[config.mk]
export PLATFORM = asap7
export DESIGN_NAME = regfile_sb
export DESIGN_NICKNAME = d
export VERILOG_FILES = /design/src/rtl/regfile_sb.sv
export SDC_FILE = /design/constraint.sdc
export NUM_CORES = 2
export LEC_CHECK = 0
export ABC_CLOCK_PERIOD_IN_PS = 12900
export BUFFER_PORTS_ARGS = -buffer_cell BUFx4_ASAP7_75t_R
export CAP_MARGIN = 30
export CORE_UTILIZATION = 53
export CORNER = BC
export DETAILED_ROUTE_END_ITERATION = 8
export GPL_TIMING_DRIVEN = 0
export PLACE_DENSITY = 0.82
export SKIP_LAST_GASP = 1
export SYNTH_ARGS = -nofsm -noshare
export SYNTH_HDL_FRONTEND = slang
export SYNTH_SLANG_ARGS = --single-unit
[constraint.sdc]
# times in ps, capacitances in fF
create_clock -name clk -period 12900 [get_ports clk]
set_input_delay 1935 -clock clk [delete_from_list [all_inputs] [get_ports clk]]
set_output_delay 1935 -clock clk [all_outputs]
set_load 2 [all_outputs]
[src/rtl/regfile_sb.sv]
// regfile_sb: integer register file with NUM_RD combinational read ports,
// writeback bypass, per-register busy scoreboard, busy counter and flush.
// Register 0 reads as zero and is never busy. Indices >= REG_NUM read as zero,
// are never busy, and are ignored on issue and writeback.
module regfile_sb #(
  parameter int REG_NUM        = 32,
  parameter int REG_WIDTH      = 64,
  parameter int REG_ADDR_WIDTH = $clog2(REG_NUM),
  parameter int NUM_RD         = 2,
  parameter int CNT_WIDTH      = $clog2(REG_NUM + 1)
) (
  input  logic                             clk,
  input  logic                             rst,
  input  logic [NUM_RD*REG_ADDR_WIDTH-1:0] rd_addr,
  output logic [NUM_RD*REG_WIDTH-1:0]      rd_data,
  output logic [NUM_RD-1:0]                rd_busy,
  input  logic                             iss_vld,
  input  logic [REG_ADDR_WIDTH-1:0]        iss_rd,
  output logic                             iss_rdy,
  input  logic                             wb_vld,
  input  logic [REG_ADDR_WIDTH-1:0]        wb_addr,
  input  logic [REG_WIDTH-1:0]             wb_data,
  input  logic                             flush,
  output logic [CNT_WIDTH-1:0]             busy_cnt,
  output logic                             wb_err
);

  // The busy vector spans the full index space so any index can address it;
  // bits at or above REG_NUM are never set.
  localparam int SPAN = 2 ** REG_ADDR_WIDTH;

  function automatic logic [SPAN-1:0] valid_mask();
    logic [SPAN-1:0] m;
    m = '0;
    for (int unsigned i = 0; i < SPAN; i++) begin
      m[i] = (i < unsigned'(REG_NUM));
    end
    return m;
  endfunction

  localparam logic [SPAN-1:0] VALID = valid_mask();

  logic [REG_WIDTH-1:0]      regs [REG_NUM];
  logic [SPAN-1:0]           busy;
  logic [SPAN-1:0]           busy_nxt;
  logic [REG_ADDR_WIDTH-1:0] rd_idx [NUM_RD];
  logic                      wb_hit;
  logic                      iss_set;
  logic                      cnt_inc;
  logic                      cnt_dec;
  logic [CNT_WIDTH-1:0]      cnt_nxt;
  logic                      wb_err_nxt;

  // Split the packed read address bus into per-port indices.
  always_comb begin
    for (int unsigned i = 0; i < NUM_RD; i++) begin
      rd_idx[i] = rd_addr[i*REG_ADDR_WIDTH +: REG_ADDR_WIDTH];
    end
  end

  // Read ports: zero for x0/out-of-range, bypass from writeback, else array.
  always_comb begin
    rd_data = '0;
    rd_busy = '0;
    for (int unsigned i = 0; i < NUM_RD; i++) begin
      if ((rd_idx[i] != '0) && VALID[rd_idx[i]]) begin
        if (wb_vld && (wb_addr == rd_idx[i])) begin
          rd_data[i*REG_WIDTH +: REG_WIDTH] = wb_data;
        end else begin
          rd_data[i*REG_WIDTH +: REG_WIDTH] = regs[rd_idx[i]];
          rd_busy[i]                        = busy[rd_idx[i]];
        end
      end
    end
  end

  // Issue handshake, writeback qualification and next scoreboard state.
  always_comb begin
    wb_hit  = wb_vld && (wb_addr != '0) && VALID[wb_addr];
    iss_rdy = (iss_rd == '0) || !busy[iss_rd] || (wb_vld && (wb_addr == iss_rd));
    iss_set = iss_vld && iss_rdy && !flush && (iss_rd != '0) && VALID[iss_rd];

    busy_nxt = busy;
    if (wb_hit) begin
      busy_nxt[wb_addr] = 1'b0;
    end
    if (iss_set) begin
      busy_nxt[iss_rd] = 1'b1;
    end
    if (flush) begin
      busy_nxt = '0;
    end

    // A writeback and reissue to the same busy register leave the count
    // unchanged, so the clear is suppressed when the reissue re-sets it.
    cnt_inc = iss_set && !busy[iss_rd];
    cnt_dec = wb_hit && busy[wb_addr] && !(iss_set && (iss_rd == wb_addr));
    if (flush) begin
      cnt_nxt = '0;
    end else begin
      cnt_nxt = busy_cnt + {{(CNT_WIDTH-1){1'b0}}, cnt_inc}
                         - {{(CNT_WIDTH-1){1'b0}}, cnt_dec};
    end

    wb_err_nxt = wb_hit && !busy[wb_addr];
  end

  // Register array: writeback data is stored even during a flush.
  always_ff @(posedge clk or posedge rst) begin
    if (rst) begin
      for (int unsigned i = 0; i < REG_NUM; i++) begin
        regs[i] <= '0;
      end
    end else if (wb_hit) begin
      regs[wb_addr] <= wb_data;
    end
  end

  // Scoreboard state, busy counter and writeback error pulse.
  always_ff @(posedge clk or posedge rst) begin
    if (rst) begin
      busy     <= '0;
      busy_cnt <= '0;
      wb_err   <= 1'b0;
    end else begin
      busy     <= busy_nxt;
      busy_cnt <= cnt_nxt;
      wb_err   <= wb_err_nxt;
    end
  end

endmodule

==> flow_summary.rst <==
.. list-table::
   :header-rows: 1

   * - Metric
     - Value
   * - Starting Density
     - 53.1%
   * - Hold buffers post-CTS
     - 0
   * - Die span in y
     - 62.6 um
   * - Clock network fraction of design power
     - 26.2%
   * - FMAX
     - 235 MHz
   * - Number of storage elements in the synthesis netlist
     - 2023
   * - Clock root cell
     - BUFx16f_ASAP7_75t_R
   * - Crit path capture type
     - output pin
   * - Chip Width
     - 62.6 um
   * - Num Clock Sinks
     - 2023
   * - Logic gate share of total power
     - 35.6%
   * - Detail Placement HPWL
     - 77.1 mm
   * - Synthesis warning total
     - 1
   * - Flip-flop cell with the highest count after synthesis
     - DFFASRHQNx1_ASAP7_75t_R
   * - Post-CTS repair timing setup buffer count
     - 0
   * - Startpoint-to-endpoint class of the critical path
     - in2out
   * - I/O Buffers
     - 215
   * - Worst Clk Skew
     - 7.75 ps
   * - Sequential area share after synthesis
     - 39.4%
   * - Placed Area
     - 0.00209 sq mm
   * - Count of different cell masters after synthesis
     - 44
   * - Post-Synthesis Cells
     - 15200
   * - Sum of routed wire segments on M2
     - 18.4 mm
   * - Worst hold slack
     - 43.4 ps
   * - Final Net Count
     - 17600
   * - Static Leakage
     - 1150 nW
   * - Routed length on M4
     - 26.2 mm
   * - Max-Slew Margin vs Limit
     - 56.0%
   * - Path class of the lowest-slack min-delay path
     - reg2reg
   * - Clock buffer count from CTS
     - 110
   * - Via count normalized by instance count
     - 10.4
   * - Most common cell after layout, fill and taps aside
     - NAND2x1_ASAP7_75t_R
   * - Worst endpoint required time
     - 10965 ps
   * - GRT Total Usage
     - 28.4%
   * - Cell area power density
     - 398 mW/mm^2
   * - Post-CTS clock slew at the launch and capture registers of the worst setup and hold paths
     - 14 ps
   * - Maximum buffer depth of the clock tree
     - 4
   * - Storage cell area
     - 767 sq um
   * - Maximum level of the CTS H-tree
     - 3
   * - Leftover overflow at the end of global routing
     - 0
   * - Number of primary I/O pins
     - 227
   * - Detailed Routing Iterations Pass 1
     - 9
   * - Post-synth ARST share
     - 100%
   * - Die Footprint
     - 0.00392 sq mm
   * - Final weighted congestion in routability-driven placement
     - 0.870
   * - Switch share
     - 33.6%
   * - Standard-cell rows
     - 224
   * - Aggregate negative setup slack
     - 0 ps
   * - Shortest clock period the worst path allows after layout
     - 4260 ps
   * - Clock latency on the worst-skew pair
     - 108 ps
   * - ANT cells
     - 0
   * - Slew at the pin closest to its max-slew limit
     - 141 ps
   * - Commonest non-fill, non-tap cells in the layout
     - 2707 x NAND2x1_ASAP7_75t_R, 2400 x OA21x2_ASAP7_75t_R, 2023 x DFFASRHQNx1_ASAP7_75t_R, 2023 x TIEHIx1_ASAP7_75t_R, 1883 x AO21x1_ASAP7_75t_R
   * - Filler Cell Count
     - 18900
   * - Area of the multi-input gates
     - 0.00101 sq mm
   * - Number of cells upsized or downsized after cts
     - 0
   * - Routed wl M3
     - 38.2 mm
   * - Top-area cell type share of the netlist area
     - 39.4%
   * - Vias in the first global route
     - 146000
   * - Growth of design area from synthesis to finish
     - 10.4%
   * - Final instance area
     - 0.00215 sq mm
   * - Arrival time of the worst setup path
     - 2325 ps
   * - Synth top area cells
     - DFFASRHQNx1_ASAP7_75t_R 39%, OA21x2_ASAP7_75t_R 13%, NAND2x1_ASAP7_75t_R 12%
   * - Detailed-route wire length
     - 97.4 mm
   * - Max Slew Vio Count
     - 0
   * - Fraction of final layout cells with drive strength greater than 1
     - 37.1%
   * - Crit Path Max Fanout
     - 10
   * - Switch Pwr
     - 288 uW
   * - Max cap viols
     - 0
   * - Final hold violations
     - 0
   * - Outcome
     - complete, no violations
   * - Sequential Power Share
     - 38.2%
   * - Post-synthesis instance area
     - 0.00195 sq mm
   * - Maximum number of pins on one net before global-route repair
     - 61
   * - Maximum vdd ir drop
     - 219 uV
   * - TritonCTS clock tree
     - built
   * - Average size of a mapped cell
     - 0.128 sq um
   * - Yosys top cell by area
     - DFFASRHQNx1_ASAP7_75t_R
   * - Starting DRT DRC Count
     - 8482
   * - Final setup viols
     - 0
   * - Vias after detailed routing
     - 190000
   * - DRC Markers
     - 0
   * - Area of the core region
     - 0.00366 sq mm
   * - Kind of start point of the critical path
     - input pin
   * - Routed Antenna Nets
     - 0
   * - Per-cell routed wire length
     - 5.32 um
   * - First-pass GRT wire length
     - 123 mm
   * - RSZ-0062 raised after global routing
     - no
   * - Part of the cycle the worst path needs
     - 33.0%
   * - Internal power summed over all cells
     - 567 uW
==> critical path, cell delays in order <==
cell,delay [ps]
BUFx2_ASAP7_75t_R,33
INVx1_ASAP7_75t_R,52
BUFx2_ASAP7_75t_R,42
BUFx2_ASAP7_75t_R,48
BUFx2_ASAP7_75t_R,42
OA211x2_ASAP7_75t_R,29
AO21x1_ASAP7_75t_R,22
OA21x2_ASAP7_75t_R,20
OA211x2_ASAP7_75t_R,30
BUFx4_ASAP7_75t_R,26
==> per-stage QoR <==
step | instances | setup slack, ps | util [%] | total power [mW]
final | 18300 | 8640 | 58.7 | 0.856
after floorplan | 17200 | 7037 | - | 0.616
after CTS | 18300 | 8661 | 58.7 | 0.836
after detailed placement | 18100 | 8661 | 57.1 | 0.621
after global routing | 18300 | 8654 | 58.7 | 0.859
after global placement | 18100 | 5313 | 56.7 | 0.690
==> final cells by class <==
| class | count | share of cell area [%] |
|---|---|---|
| Tie cell | 2023 | 4.12 |
| Clock inverter | 48 | 0.219 |
| Inverter | 1097 | 2.24 |
| Clock buffer | 149 | 2.53 |
| Timing Repair Buffer | 256 | 1.63 |
| Multi-Input combinational cell | 10400 | 47.0 |
| Sequential cell | 2023 | 35.7 |
| Tap cell | 674 | 0.914 |
| Buffer | 1639 | 5.66 |
==> worst paths after layout <==
check / start / end / slack (ps) / cells after the start
worst max-delay path: rd_addr[8] / rd_data[98] / 8640 / 10
worst min-delay path: busy[0] / busy[0] / 43 / 1
worst max register to register: busy[17] / busy_cnt[4] / 12545 / 13
worst min register to register: busy[0] / busy[0] / 43 / 1
max in group asynchronous: rst / regs[349] / 10623 / 10
min in group asynchronous: rst / regs[1402] / 1846 / 2
==> metal layers <==
layer	part of all wire [%]	vias to the layer above	global-route usage (%)
M7	0.24	-	0.405
M6	2.0	107	1.33
M5	13	1654	20.5
M4	27	7671	26.9
M3	39	30000	48.1
M2	19	96300	47.2
M1	-	54700	-
==> state kept, by name, indices dropped and copies added, names as in the netlist <==
signal    flops
busy         32
busy_cnt      6
wb_err        1
regs       1984
==> cell usage after synthesis, types with 5 or more instances <==
cell type / instances
AO21x1_ASAP7_75t_R: 1883
OR3x1_ASAP7_75t_R: 591
AND4x1_ASAP7_75t_R: 5
NOR2x1_ASAP7_75t_R: 328
DFFASRHQNx1_ASAP7_75t_R: 2023
AOI21x1_ASAP7_75t_R: 38
AND2x4_ASAP7_75t_R: 8
AND3x1_ASAP7_75t_R: 170
XNOR2x2_ASAP7_75t_R: 11
OA21x2_ASAP7_75t_R: 2400
AND2x2_ASAP7_75t_R: 277
OA211x2_ASAP7_75t_R: 1708
NAND3x1_ASAP7_75t_R: 9
OAI21x1_ASAP7_75t_R: 34
OR4x1_ASAP7_75t_R: 11
AO22x1_ASAP7_75t_R: 20
OR5x1_ASAP7_75t_R: 5
BUFx2_ASAP7_75t_R: 1541
INVx1_ASAP7_75t_R: 1092
NAND2x1_ASAP7_75t_R: 2707
AO32x1_ASAP7_75t_R: 8
AO221x1_ASAP7_75t_R: 135
BUFx6f_ASAP7_75t_R: 8
BUFx3_ASAP7_75t_R: 82
AO22x2_ASAP7_75t_R: 7
OR2x2_ASAP7_75t_R: 27
==> kinds of logic after synthesis <==
logic type	synth area share, %
AND/OR/NAND/NOR	18.7
other	0.00225
AO/OA/AOI/OAI	33.1
flip-flops	39.4
adder cells (fa/ha/maj)	0.0105
XOR/XNOR	0.0988
buffers and inverters	8.72
==> power groups by stage <==
stage                     clock (mW)  sequential [mW]  combinational (mW)
after floorplan                    0            0.375               0.240
after global placement             0            0.404               0.286
after detailed placement           0            0.330               0.291
after CTS                      0.218            0.325               0.292
after global routing           0.225            0.328               0.306
final                          0.224            0.327               0.305
Note: power is estimated with default switching activity, not from simulation.
